<file path="src/rtl/reflet_vga_fb_ctrl.sv">
// Bus-mapped pixel writer for a small VGA framebuffer: H/V/COLOR/CTRL/STATUS registers,
// a pixel FIFO and a vblank interrupt. Define REFLET_VGA_FILL_EN to build the screen-fill engine.
module reflet_vga_fb_ctrl #(
  parameter int base_addr_size = 16,
  parameter logic [base_addr_size-1:0] base_addr = 16'hFF24,
  parameter int h_pixels = 160,
  parameter int v_pixels = 120,
  parameter int color_bits = 6,
  parameter int fifo_depth = 4
) (
  input  logic                          clk,
  input  logic                          reset,
  input  logic                          enable,
  input  logic [base_addr_size-1:0]     addr,
  input  logic [7:0]                    data_in,
  output logic [7:0]                    data_out,
  input  logic                          write_en,
  input  logic                          v_sync_in,
  output logic                          interrupt,
  output logic                          fb_we,
  input  logic                          fb_ready,
  output logic [$clog2(h_pixels)-1:0]   fb_h,
  output logic [$clog2(v_pixels)-1:0]   fb_v,
  output logic [color_bits-1:0]         fb_color
);
  localparam int HW = $clog2(h_pixels);
  localparam int VW = $clog2(v_pixels);
  localparam int PW = $clog2(fifo_depth);
  localparam int EW = HW + VW + color_bits;
  localparam logic [7:0] H_LAST = 8'(h_pixels - 1);
  localparam logic [7:0] V_LAST = 8'(v_pixels - 1);
  localparam logic [PW:0] FIFO_FULL = (PW + 1)'(fifo_depth);

  logic [base_addr_size-1:0] offset_s;
  logic hit_s, wr_h_s, wr_v_s, wr_color_s, wr_ctrl_s, wr_status_s;
  logic fifo_empty_s, fifo_full_s, push_s, pop_s, vsync_rise_s;
  logic fill_busy_s, fill_active_s;
  logic [HW-1:0] fill_h_s;
  logic [VW-1:0] fill_v_s;
  logic [color_bits-1:0] fill_color_s;
  logic [EW-1:0] head_s;

  logic [7:0] h_q, h_d, v_q, v_d;
  logic [color_bits-1:0] color_q, color_d;
  logic auto_inc_q, auto_inc_d, irq_en_q, irq_en_d;
  logic overflow_q, overflow_d, vblank_q, vblank_d;
  logic [1:0] sync_q, sync_d;
  logic vs_prev_q, vs_prev_d;

  logic [EW-1:0] mem_q [fifo_depth];
  logic [PW-1:0] wr_ptr_q, rd_ptr_q;
  logic [PW:0]   count_q;

  assign offset_s    = addr - base_addr;
  assign hit_s       = enable && (offset_s < base_addr_size'(5));
  assign wr_h_s      = hit_s && write_en && (offset_s[2:0] == 3'd0);
  assign wr_v_s      = hit_s && write_en && (offset_s[2:0] == 3'd1);
  assign wr_color_s  = hit_s && write_en && (offset_s[2:0] == 3'd2);
  assign wr_ctrl_s   = hit_s && write_en && (offset_s[2:0] == 3'd3);
  assign wr_status_s = hit_s && write_en && (offset_s[2:0] == 3'd4);

  assign fifo_empty_s = (count_q == '0);
  assign fifo_full_s  = (count_q == FIFO_FULL);
  assign fb_we        = !fifo_empty_s || fill_active_s;
  assign pop_s        = fb_ready && !fifo_empty_s && !fill_active_s;
  // A full FIFO still takes a new pixel when the head leaves in the same cycle
  assign push_s       = wr_color_s && !fill_busy_s && (!fifo_full_s || pop_s);
  assign vsync_rise_s = sync_q[1] && !vs_prev_q;
  assign interrupt    = vblank_q && irq_en_q;
  assign head_s       = mem_q[rd_ptr_q];

  // Register read mux
  always_comb begin
    data_out = 8'h00;
    if (hit_s) begin
      case (offset_s[2:0])
        3'd0:    data_out = h_q;
        3'd1:    data_out = v_q;
        3'd2:    data_out = 8'(color_q);
        3'd3:    data_out = {6'b000000, irq_en_q, auto_inc_q};
        3'd4:    data_out = {3'b000, overflow_q, vblank_q, fill_busy_s, fifo_empty_s, fifo_full_s};
        default: data_out = 8'h00;
      endcase
    end else begin
      data_out = 8'h00;
    end
  end

  // Pixel port source: fill engine while it runs, otherwise the FIFO head
  always_comb begin
    if (fill_active_s) begin
      fb_h     = fill_h_s;
      fb_v     = fill_v_s;
      fb_color = fill_color_s;
    end else begin
      fb_h     = head_s[EW-1 -: HW];
      fb_v     = head_s[color_bits +: VW];
      fb_color = head_s[color_bits-1:0];
    end
  end

  // Register next-state logic
  always_comb begin
    h_d        = h_q;
    v_d        = v_q;
    color_d    = color_q;
    auto_inc_d = auto_inc_q;
    irq_en_d   = irq_en_q;
    overflow_d = overflow_q;
    vblank_d   = vblank_q;
    sync_d     = {sync_q[0], v_sync_in};
    vs_prev_d  = sync_q[1];
    if (wr_h_s) begin
      h_d = (data_in > H_LAST) ? H_LAST : data_in;
    end else if (wr_v_s) begin
      v_d = (data_in > V_LAST) ? V_LAST : data_in;
    end else if (push_s && auto_inc_q) begin
      if (h_q == H_LAST) begin
        h_d = 8'h00;
        v_d = (v_q == V_LAST) ? 8'h00 : v_q + 8'h01;
      end else begin
        h_d = h_q + 8'h01;
      end
    end else begin
      h_d = h_q;
      v_d = v_q;
    end
    if (push_s) begin
      color_d = data_in[color_bits-1:0];
    end else begin
      color_d = color_q;
    end
    if (wr_ctrl_s) begin
      auto_inc_d = data_in[0];
      irq_en_d   = data_in[1];
    end else begin
      auto_inc_d = auto_inc_q;
      irq_en_d   = irq_en_q;
    end
    if (wr_color_s && !push_s) begin
      overflow_d = 1'b1;
    end else if (wr_status_s && data_in[4]) begin
      overflow_d = 1'b0;
    end else begin
      overflow_d = overflow_q;
    end
    if (vsync_rise_s) begin
      vblank_d = 1'b1;
    end else if (wr_status_s && data_in[3]) begin
      vblank_d = 1'b0;
    end else begin
      vblank_d = vblank_q;
    end
  end

  // Register state
  always_ff @(posedge clk) begin
    if (reset) begin
      h_q        <= 8'h00;
      v_q        <= 8'h00;
      color_q    <= '0;
      auto_inc_q <= 1'b0;
      irq_en_q   <= 1'b0;
      overflow_q <= 1'b0;
      vblank_q   <= 1'b0;
      sync_q     <= 2'b00;
      vs_prev_q  <= 1'b0;
    end else begin
      h_q        <= h_d;
      v_q        <= v_d;
      color_q    <= color_d;
      auto_inc_q <= auto_inc_d;
      irq_en_q   <= irq_en_d;
      overflow_q <= overflow_d;
      vblank_q   <= vblank_d;
      sync_q     <= sync_d;
      vs_prev_q  <= vs_prev_d;
    end
  end

  // Pixel FIFO; storage is cleared on reset so the pixel port idles at zero
  always_ff @(posedge clk) begin
    if (reset) begin
      for (int i = 0; i < fifo_depth; i++) begin
        mem_q[i] <= '0;
      end
      wr_ptr_q <= '0;
      rd_ptr_q <= '0;
      count_q  <= '0;
    end else begin
      if (push_s) begin
        mem_q[wr_ptr_q] <= {h_q[HW-1:0], v_q[VW-1:0], data_in[color_bits-1:0]};
        wr_ptr_q        <= wr_ptr_q + PW'(1);
      end
      if (pop_s) begin
        rd_ptr_q <= rd_ptr_q + PW'(1);
      end
      case ({push_s, pop_s})
        2'b10:   count_q <= count_q + (PW + 1)'(1);
        2'b01:   count_q <= count_q - (PW + 1)'(1);
        default: count_q <= count_q;
      endcase
    end
  end

`ifdef REFLET_VGA_FILL_EN
  typedef enum logic [1:0] {FILL_IDLE = 2'd0, FILL_DRAIN = 2'd1, FILL_RUN = 2'd2} fill_state_e;
  localparam logic [HW-1:0] FH_LAST = HW'(h_pixels - 1);
  localparam logic [VW-1:0] FV_LAST = VW'(v_pixels - 1);
  fill_state_e fill_state_q;
  logic [HW-1:0] fill_h_q;
  logic [VW-1:0] fill_v_q;
  logic [color_bits-1:0] fill_color_q;

  // Fill engine: wait for queued pixels to drain, then raster the whole screen
  always_ff @(posedge clk) begin
    if (reset) begin
      fill_state_q <= FILL_IDLE;
      fill_h_q     <= '0;
      fill_v_q     <= '0;
      fill_color_q <= '0;
    end else begin
      case (fill_state_q)
        FILL_IDLE: begin
          if (wr_ctrl_s && data_in[2]) begin
            fill_state_q <= FILL_DRAIN;
          end
        end
        FILL_DRAIN: begin
          if (fifo_empty_s) begin
            fill_state_q <= FILL_RUN;
            fill_h_q     <= '0;
            fill_v_q     <= '0;
            fill_color_q <= color_q;
          end
        end
        FILL_RUN: begin
          if (fb_ready) begin
            if (fill_h_q == FH_LAST) begin
              fill_h_q <= '0;
              if (fill_v_q == FV_LAST) begin
                fill_v_q     <= '0;
                fill_state_q <= FILL_IDLE;
              end else begin
                fill_v_q <= fill_v_q + VW'(1);
              end
            end else begin
              fill_h_q <= fill_h_q + HW'(1);
            end
          end
        end
        default: fill_state_q <= FILL_IDLE;
      endcase
    end
  end

  assign fill_busy_s   = (fill_state_q != FILL_IDLE);
  assign fill_active_s = (fill_state_q == FILL_RUN);
  assign fill_h_s      = fill_h_q;
  assign fill_v_s      = fill_v_q;
  assign fill_color_s  = fill_color_q;
`else
  assign fill_busy_s   = 1'b0;
  assign fill_active_s = 1'b0;
  assign fill_h_s      = '0;
  assign fill_v_s      = '0;
  assign fill_color_s  = '0;
`endif

endmodule

</file>
<file path="config.mk">
export PLATFORM = asap7
export DESIGN_NAME = reflet_vga_fb_ctrl
export DESIGN_NICKNAME = d
export VERILOG_FILES = /design/src/rtl/reflet_vga_fb_ctrl.sv
export SDC_FILE = /design/constraint.sdc
export NUM_CORES = 1
export LEC_CHECK = 0
export BUFFER_PORTS_ARGS = -buffer_cell BUFx4_ASAP7_75t_R
export CAP_MARGIN = 25
export CORE_MARGIN = 2.5
export CORE_UTILIZATION = 48
export CORNER = BC
export CTS_CLUSTER_SIZE = 20
export DETAILED_ROUTE_END_ITERATION = 7
export MAX_ROUTING_LAYER = M5
export PLACE_DENSITY = 0.75
export SYNTH_ARGS = -nofsm -noshare
export SYNTH_HDL_FRONTEND = slang
export SYNTH_SLANG_ARGS = --single-unit
export TNS_END_PERCENT = 30
</file>
<file path="constraint.sdc">
# times in ps, capacitances in fF
create_clock -name clk -period 450 [get_ports clk]
set_input_delay 22.5 -clock clk [delete_from_list [all_inputs] [get_ports clk]]
set_output_delay 22.5 -clock clk [all_outputs]
set_load 5 [all_outputs]
</file>
==> impl_metrics.json, run 1 <==
{
  "status": "complete, no violations",
  "tightest_slew_ps": 154,
  "syn-num-nets": 815,
  "via_per_inst": 7.59,
  "cp-end-kind": "output pin",
  "placed_area_um2": 101,
  "crit_path_cell_trace": "BUFx3, INVx1, OA211x2, AO21x1, BUFx4",
  "synth_xor_area_frac": 0.0196,
  "finalCritPeriodShare": 0.669,
  "synth_comb_area_leader": "simple AND/OR/NAND/NOR gates",
  "p_per_area_mw_per_mm2": 10500,
  "grtUsageTotal": 0.0877,
  "cts_tree": "done",
  "crit_type": "reg2out",
  "tns_ps": 0,
  "fp.dieW_um": 19.3,
  "async_flop_share": 0,
  "crit_slowest_cell": "OA211x2",
  "initial_utilization": 0.491,
  "worstPathRequired_ps": 428,
  "numCtsBuffers": 17,
  "rsz0062_at_grt": "false",
  "synth-seq-cells": 122,
  "cpPeakStageDelay_ps": 50,
  "final_nets": 840,
  "worstHoldPathType": "in2reg",
  "drive_above_1_share": 0.301,
  "synth-compound-area-share": 0.258,
  "clock_latency_ps": 62,
  "area_growth_syn_to_layout_pct": 10.5,
  "drv_cap": 0,
  "post-dp-hpwl_um": 1390,
  "num_antenna_cells": 0,
  "relSlewSlack": 0.519,
  "mostFrequentLayoutCell": "DFFHQNx1",
  "finClkSkew_ps": 4.30,
  "drtIter0Drc": 224,
  "fin_crit_ps": 301,
  "clock_sinks": 122,
  "critPathBufInv": 3,
  "cp-start-kind": "flip-flop",
  "dr.pass1.iters": 4,
  "p_leak_nw": 73.0,
  "drc_errors": 0,
  "max_freq_mhz": 3320,
  "mostFrequentLayoutCells": "DFFHQNx1, OR3x1, INVx1",
  "n_fill_cell": 1002,
  "critPathArrivalTime_ps": 279,
  "grt_pass1_wl_um": 3210,
  "path_max_fanout": 22,
  "first_global_vias": 6141,
  "register_area_um2": 35.6,
  "core_um2": 200,
  "clk_pin_slew_ps": 11,
  "wl_per_cell_um": 2.24,
  "root_buffer": "BUFx4",
  "crit_family": "buffers and inverters",
  "rows": 52,
  "htreeDepth": 4,
  "syn_inst": 785,
  "dieHeight_um": 19.3,
  "vias": 7033,
  "ys.flop_type": "DFFHQNx1",
  "yosys_warnings": 1,
  "grt_overflow": 0,
  "routed_wirelength_um": 2080,
  "pin_count": 61,
  "ir_drop_mv": 3.31,
  "synth-seq-area-share": 0.362,
  "syn_area_per_cell_um2": 0.125,
  "clk_path_buf_depth": 2,
  "slew_violations": 0,
  "synth_cell_type_count": 39,
  "cts_resized": 0,
  "multi_input_area_um2": 52.8,
  "io_buffer_count": 60,
  "synth_fa_ha_area_frac": 0,
  "setup_viol": 0,
  "hold_violations": 0,
  "synth-simple-area-share": 0.260,
  "place_congestion": 0.599,
  "syn_area_um2": 98.3,
  "fin_area_um2": 109,
  "ant_nets": 0,
  "die-area_um2": 373,
  "grt_max_degree": 85
}
report_power, final:
group / leakage, nW / internal (mW) / total, mW / switching [mW]
combinational: 46.9 / 0.0568 / 0.150 / 0.0934
clock: 5.99 / 0.377 / 0.556 / 0.179
sequential: 20.2 / 0.425 / 0.433 / 0.00793
worst register-to-register path, stage by stage (launching register included):
cell      delay (ps)
DFFHQNx1          48
NAND2x1           12
OR3x4             39
NAND3x1           23
AOI211x1          22
AND3x1            68
NAND2x1           34
OA211x2           23
synth_stat cells, types with 3 or more instances:
library cell  number  area (um^2)
DFFHQNx1         122         35.6
OR3x1             78         6.82
INVx1             77         3.37
OA211x2           61         7.12
AO21x1            60         5.25
NAND2x1           60         5.25
BUFx2             53         3.86
OAI21x1           51         5.95
NOR2x1            36         3.15
AND3x1            35         3.06
AND2x2            16         1.40
OR4x1             16         1.63
OA21x2            14         1.43
AO21x2            11         1.12
OR2x2              9        0.787
BUFx6f             8         1.17
OAI22x1            8         1.17
XOR2x2             7         1.12
BUFx3              6        0.525
AND4x1             5        0.510
AO211x2            5         1.17
NAND3x1            5        0.802
XNOR2x2            5        0.802
AO22x1             4        0.525
AOI21x1            4        0.467
OR5x1              4        0.467
BUFx12f            3        0.787
OR4x2              3        0.350
sequential cells by signal, indices dropped and copies added, names as in the netlist, 2 cells and up, named ones only:
name	flops
v_q	8
wr_ptr_q	2
mem_q	84
rd_ptr_q	2
color_q	6
sync_q	2
h_q	8
count_q	3
final cells by class:
| type | instances | area share |
|---|---|---|
| Clock inverter | 5 | 0.00362 |
| Clock buffer | 27 | 0.0545 |
| Inverter | 77 | 0.0310 |
| Sequential cell | 122 | 0.328 |
| Tap cell | 104 | 0.0279 |
| Timing Repair Buffer | 78 | 0.0694 |
| Multi-Input combinational cell | 514 | 0.486 |
what timing repair did:
| item | 4_1_cts | 5_1_grt |
|---|---|---|
| setup endpoints to repair | 0 | 0 |
| hold buffers | 14 | 1 |
| hold endpoints to repair | 36 | 1 |
| setup buffers | 0 | 0 |
path summary, 6_finish.rpt:
kind / start / end / slack [ps] / cells past startpoint
setup / recovery: flip-flop / fb_color[3] / 149 / 5
hold / removal: data_in[5] / mem_q[0][5] / 3 / 3
setup reg to reg: count_q[1] / mem_q[3][17] / 170 / 7
hold reg to reg: sync_q[1] / vs_prev_q / 34 / 1
kinds of logic after synthesis:
group / after synthesis
DFF: 122
and+or+nand+nor: 277
xor gates and xnor gates: 12
buffers and inverters: 149
AOI/OAI and AO/OA: 225
metrics by stage:
step / worst slack, ps / hold WS, ps / utilization / instances / total power [mW]
3_3_place_gp: 138 / 34.3 / 0.506 / 880 / 0.591
4_1_cts: 151 / 0.357 / 0.542 / 926 / 1.14
2_1_floorplan: 200 / 24.7 / - / 785 / 0.564
6_report: 149 / 2.53 / 0.543 / 927 / 1.14
5_1_grt: 138 / 0.801 / 0.543 / 927 / 1.16
3_5_place_dp: 137 / 34.3 / 0.506 / 880 / 0.592
routing by layer:
metal / wire (um) / track usage
M2: 842 / 0.163
M3: 932 / 0.120
M4: 268 / 0.0327
M5: 32 / 0.0143
M6: 0 / -
M7: 0 / -
(Power assumes the default switching activity.)
==> run 2, diff against run 1 <==
clock period = 310 ps   (was 450 ps; I/O delays follow)
==> run 2 against run 1 <==
Against the previous run:
- die area did not move
- clock skew barely moved
- first-iteration DRC count is 5.4% higher
- register-to-register slack got worse by 110 ps
- via count increased by 2.0%
- worst hold slack lost 0.65 ps
- total power rose by 41%
- critical path type unchanged
- critical endpoint is now fb_h[6]
==> impl_metrics.json, run 2 (same netlist as run 1, synthesis figures left out) <==
{
  "ir_drop_mv": 5.67,
  "postCtsSetupBuffers": 0,
  "setup_viol": 0,
  "final_nets": 872,
  "root_buffer": "BUFx4",
  "htreeDepth": 4,
  "critPathArrivalTime_ps": 267,
  "ant_nets": 0,
  "cp-start-kind": "flip-flop",
  "mostFrequentLayoutCell": "DFFHQNx1",
  "io_buffer_count": 60,
  "rsz0062_at_grt": "false",
  "path_max_fanout": 22,
  "placed_area_um2": 103,
  "cts_resized": 0,
  "initial_utilization": 0.491,
  "area_growth_syn_to_layout_pct": 12.9,
  "max_freq_mhz": 3540,
  "clock_sinks": 122,
  "drive_above_1_share": 0.327,
  "hold_ws_ps": 1.88,
  "dp_cells": 903,
  "post-dp-hpwl_um": 1470,
  "core_um2": 200,
  "grt_overflow": 0,
  "largest_reg_flops": 84,
  "cts_tree": "done",
  "drtIter0Drc": 236,
  "slew_violations": 0,
  "stdcell_count": 959,
  "regMostFlops": "mem_q",
  "hold_violations": 0,
  "fin_area_um2": 111,
  "grt_max_degree": 54,
  "p_per_area_mw_per_mm2": 14500,
  "vias": 7177,
  "via_per_inst": 7.48,
  "first_global_vias": 6447,
  "mostFrequentLayoutCells": "DFFHQNx1, OR3x1, INVx1",
  "worstPathRequired_ps": 295,
  "grtUsageTotal": 0.0903,
  "numCtsBuffers": 17,
  "dieHeight_um": 19.3,
  "grt_pass1_wl_um": 3320,
  "drv_cap": 0,
  "routed_wirelength_um": 2120,
  "crit_type": "reg2out",
  "fp.dieW_um": 19.3,
  "cp-end-kind": "output pin",
  "die-area_um2": 373,
  "m3_length_um": 963,
  "clk_pin_slew_ps": 11,
  "status": "complete, no violations",
  "dp_slack_ps": 29.5,
  "clock_latency_ps": 62,
  "m2_length_um": 840,
  "n_fill_cell": 1013,
  "fin_crit_ps": 282,
  "total_power_mw": 1.61,
  "pin_count": 61,
  "clk_path_buf_depth": 2,
  "drc_errors": 0,
  "worstHoldPathType": "in2reg",
  "tightest_slew_ps": 134,
  "rows": 52,
  "reg.largest.list": "mem_q (84), h_q (8), v_q (8)",
  "wl_per_cell_um": 2.21,
  "place_congestion": 0.618,
  "utilization": 0.555,
  "fin_ws_ps": 27.8,
  "finalCritPeriodShare": 0.910,
  "relSlewSlack": 0.581,
  "tns_ps": 0,
  "dr.pass1.iters": 4,
  "p_leak_nw": 76.6,
  "num_antenna_cells": 0,
  "finClkSkew_ps": 4.35,
  "wl_m4_um": 276
}
==> run 2: repair_timing <==
action | in CTS | in global routing
endpoints found under the hold margin | 47 | 0
hold buffers | 24 | 0
setup endpoints to repair | 0 | 0
==> run 2: routing by layer <==
metal / share of wire / GRT usage / vias up
M2: 0.40 / 0.164 / 3877
M4: 0.13 / 0.0306 / 36
M5: 0.018 / 0.0161 / 0
M7: 0 / - / -
M3: 0.45 / 0.128 / 428
M6: 0 / - / 0
M1: - / - / 2836
==> run 2: worst max-delay path, stage by stage, from the launching register on <==
cell and delay (ps):
DFFHQNx1 35, BUFx3 27, INVx1 47, OA211x2 51, AO21x1 17, BUFx4 22
==> run 2: cell type report <==
type | count | area, um^2 | share of cell area
flip-flops and latches | 122 | 35.6 | 0.321
clock buffers | 26 | 5.37 | 0.0483
well taps | 104 | 3.03 | 0.0273
clock inverters | 6 | 0.496 | 0.00446
multi-input cells | 514 | 52.8 | 0.476
inverters | 77 | 3.37 | 0.0303
repair buffers | 110 | 10.4 | 0.0935
==> run 2: final timing paths <==
check | from | to | slack (ps) | depth (start not counted)
max | flip-flop | fb_h[6] | 28 | 5
min | data_in[5] | h_q[5] | 2 | 4
max reg2reg | count_q[1] | mem_q[0][0] | 58 | 7
min reg2reg | sync_q[1] | vs_prev_q | 33 | 1
==> run 2: report_power, final <==
part           switching (mW)  internal [mW]
registers              0.0179          0.617
logic                   0.130         0.0857
clock network           0.262          0.492
total                   0.410           1.20
==> run 3, diff against run 2 <==
BUFFER_PORTS_ARGS = unset   (was -buffer_cell BUFx4_ASAP7_75t_R)
DONT_BUFFER_PORTS = 1   (was unset)
PLACE_DENSITY = 0.72   (was 0.75)
SKIP_LAST_GASP = 1   (was unset)
==> run 3 against run 2 <==
Against the previous run:
- first-iteration DRC count decreased by 17%
- sequential power about the same
- critical path depth decreased by 1
- non-clock buffer count decreased by 35
- critical path type unchanged
- highest routed layer unchanged
- wire length increased by 7.4%
- via count increased by 0.71%
- sequential cell count unchanged
- clock power decreased by 15%
- worst hold slack improved by 0.20 ps
- global-route usage increased by 0.59 points
- final area decreased by 5.0%
==> impl_metrics.json, run 3 (same netlist as run 1, synthesis figures left out) <==
{
  "crit_type": "reg2out",
  "slew_violations": 0,
  "clk_pin_slew_ps": 10,
  "rows": 52,
  "root_buffer": "BUFx4",
  "vias": 7228,
  "finClkSkew_ps": 3.54,
  "clock_sinks": 122,
  "rsz0062_at_grt": "false",
  "cts_resized": 0,
  "hold_ws_ps": 2.08,
  "n_fill_cell": 999,
  "status": "complete, no violations",
  "path_max_fanout": 22,
  "grt_max_degree": 60,
  "dieHeight_um": 19.3,
  "worstHoldPathType": "in2reg",
  "numCtsBuffers": 17,
  "final_nets": 837,
  "cp-start-kind": "flip-flop",
  "pin_count": 61,
  "drtIter0Drc": 196,
  "cts_tree": "done",
  "drv_cap": 0,
  "grt_overflow": 0,
  "reg.largest.list": "mem_q (84), h_q (8), v_q (8)",
  "setup_viol": 0,
  "dp_slack_ps": 46.5,
  "ant_nets": 0,
  "largest_reg_flops": 84,
  "clk_path_buf_depth": 2,
  "routed_wirelength_um": 2280,
  "htreeDepth": 4,
  "post-dp-hpwl_um": 1510,
  "regMostFlops": "mem_q",
  "dr.pass1.iters": 4,
  "grtUsageTotal": 0.0962,
  "grt_pass1_wl_um": 3490,
  "area_growth_syn_to_layout_pct": 7.28,
  "first_global_vias": 6496,
  "max_freq_mhz": 3570,
  "mostFrequentLayoutCell": "DFFHQNx1",
  "critPathArrivalTime_ps": 264,
  "postCtsSetupBuffers": 0,
  "worstPathRequired_ps": 295,
  "num_antenna_cells": 0,
  "finalCritPeriodShare": 0.903,
  "wl_per_cell_um": 2.47,
  "hold_violations": 0,
  "p_per_area_mw_per_mm2": 14000,
  "via_per_inst": 7.86,
  "place_congestion": 0.593,
  "core_um2": 200,
  "clock_latency_ps": 61,
  "tns_ps": 0,
  "initial_utilization": 0.491,
  "die-area_um2": 373,
  "relSlewSlack": 0.447,
  "drc_errors": 0,
  "tightest_slew_ps": 177,
  "fp.dieW_um": 19.3,
  "ir_drop_mv": 4.17,
  "io_buffer_count": 0,
  "p_leak_nw": 70.8,
  "fin_ws_ps": 30.1,
  "cp-end-kind": "output pin",
  "drive_above_1_share": 0.295,
  "mostFrequentLayoutCells": "DFFHQNx1, OR3x1, INVx1",
  "fin_crit_ps": 280
}
## run 3: changes by cell type in the layout (fill, tap and decap cells not counted)
cell    delta
BUFx2     +32
BUFx3      -2
BUFx24     -2
INVx3      -3
INVx5      -2
BUFx6f     -2
BUFx4     -60
## run 3: per-layer routing
layer	vias to the layer above	part of all wire	global-route usage	routed length, um
M7	-	0	-	0
M4	50	0.16	0.0360	360
M2	3881	0.35	0.161	786
M1	2762	-	-	-
M6	0	0	-	0
M3	535	0.47	0.145	1080
M5	0	0.022	0.0172	49
## run 3: critical path: stages (launching register included)
cell,delay [ps]
DFFHQNx1,35
BUFx3,26
INVx1,51
OA211x2,51
AO21x1,29
## run 3: repair_timing
| action | CTS | global route |
|---|---|---|
| endpoints found under the hold margin | 105 | 2 |
| setup endpoints to repair | 0 | 0 |
| hold buffers | 52 | 1 |
## run 3: metrics by stage
step / cell area [um^2] / total power [mW] / instances / utilization
6_report: 105 / 1.47 / 920 / 0.527
5_1_grt: 105 / 1.51 / 920 / 0.527
4_1_cts: 105 / 1.48 / 919 / 0.527
3_5_place_dp: 96.8 / 0.823 / 839 / 0.484
3_3_place_gp: 96.8 / 0.820 / 839 / 0.484
2_1_floorplan: 98.3 / 0.819 / 785 / -
## run 3: final cells by class
type,count,area [um^2],area share
multi-input cells,514,52.8,0.501
well taps,104,3.03,0.0288
flip-flops and latches,122,35.6,0.337
inverters,77,3.37,0.0319
clock buffers,27,4.71,0.0447
repair buffers,75,5.90,0.0560
clock inverters,1,0.0729,0.000691
## run 3: final timing paths
kind / from / end / slack, ps / cells after the start
worst max-delay path: flip-flop / fb_color[4] / 30 / 4
worst min register to register: sync_q[1] / vs_prev_q / 33 / 1
worst max register to register: count_q[1] / mem_q[0][3] / 40 / 8
worst min-delay path: v_sync_in / sync_q[0] / 2 / 5
## run 3: where the power goes
part / internal [mW] / total [mW] / switching, mW / leakage [nW]
clock: 0.410 / 0.641 / 0.232 / 4.38
sequential: 0.618 / 0.633 / 0.0154 / 20.2
combinational: 0.0684 / 0.199 / 0.130 / 46.3
total: 1.10 / 1.47 / 0.377 / 70.8
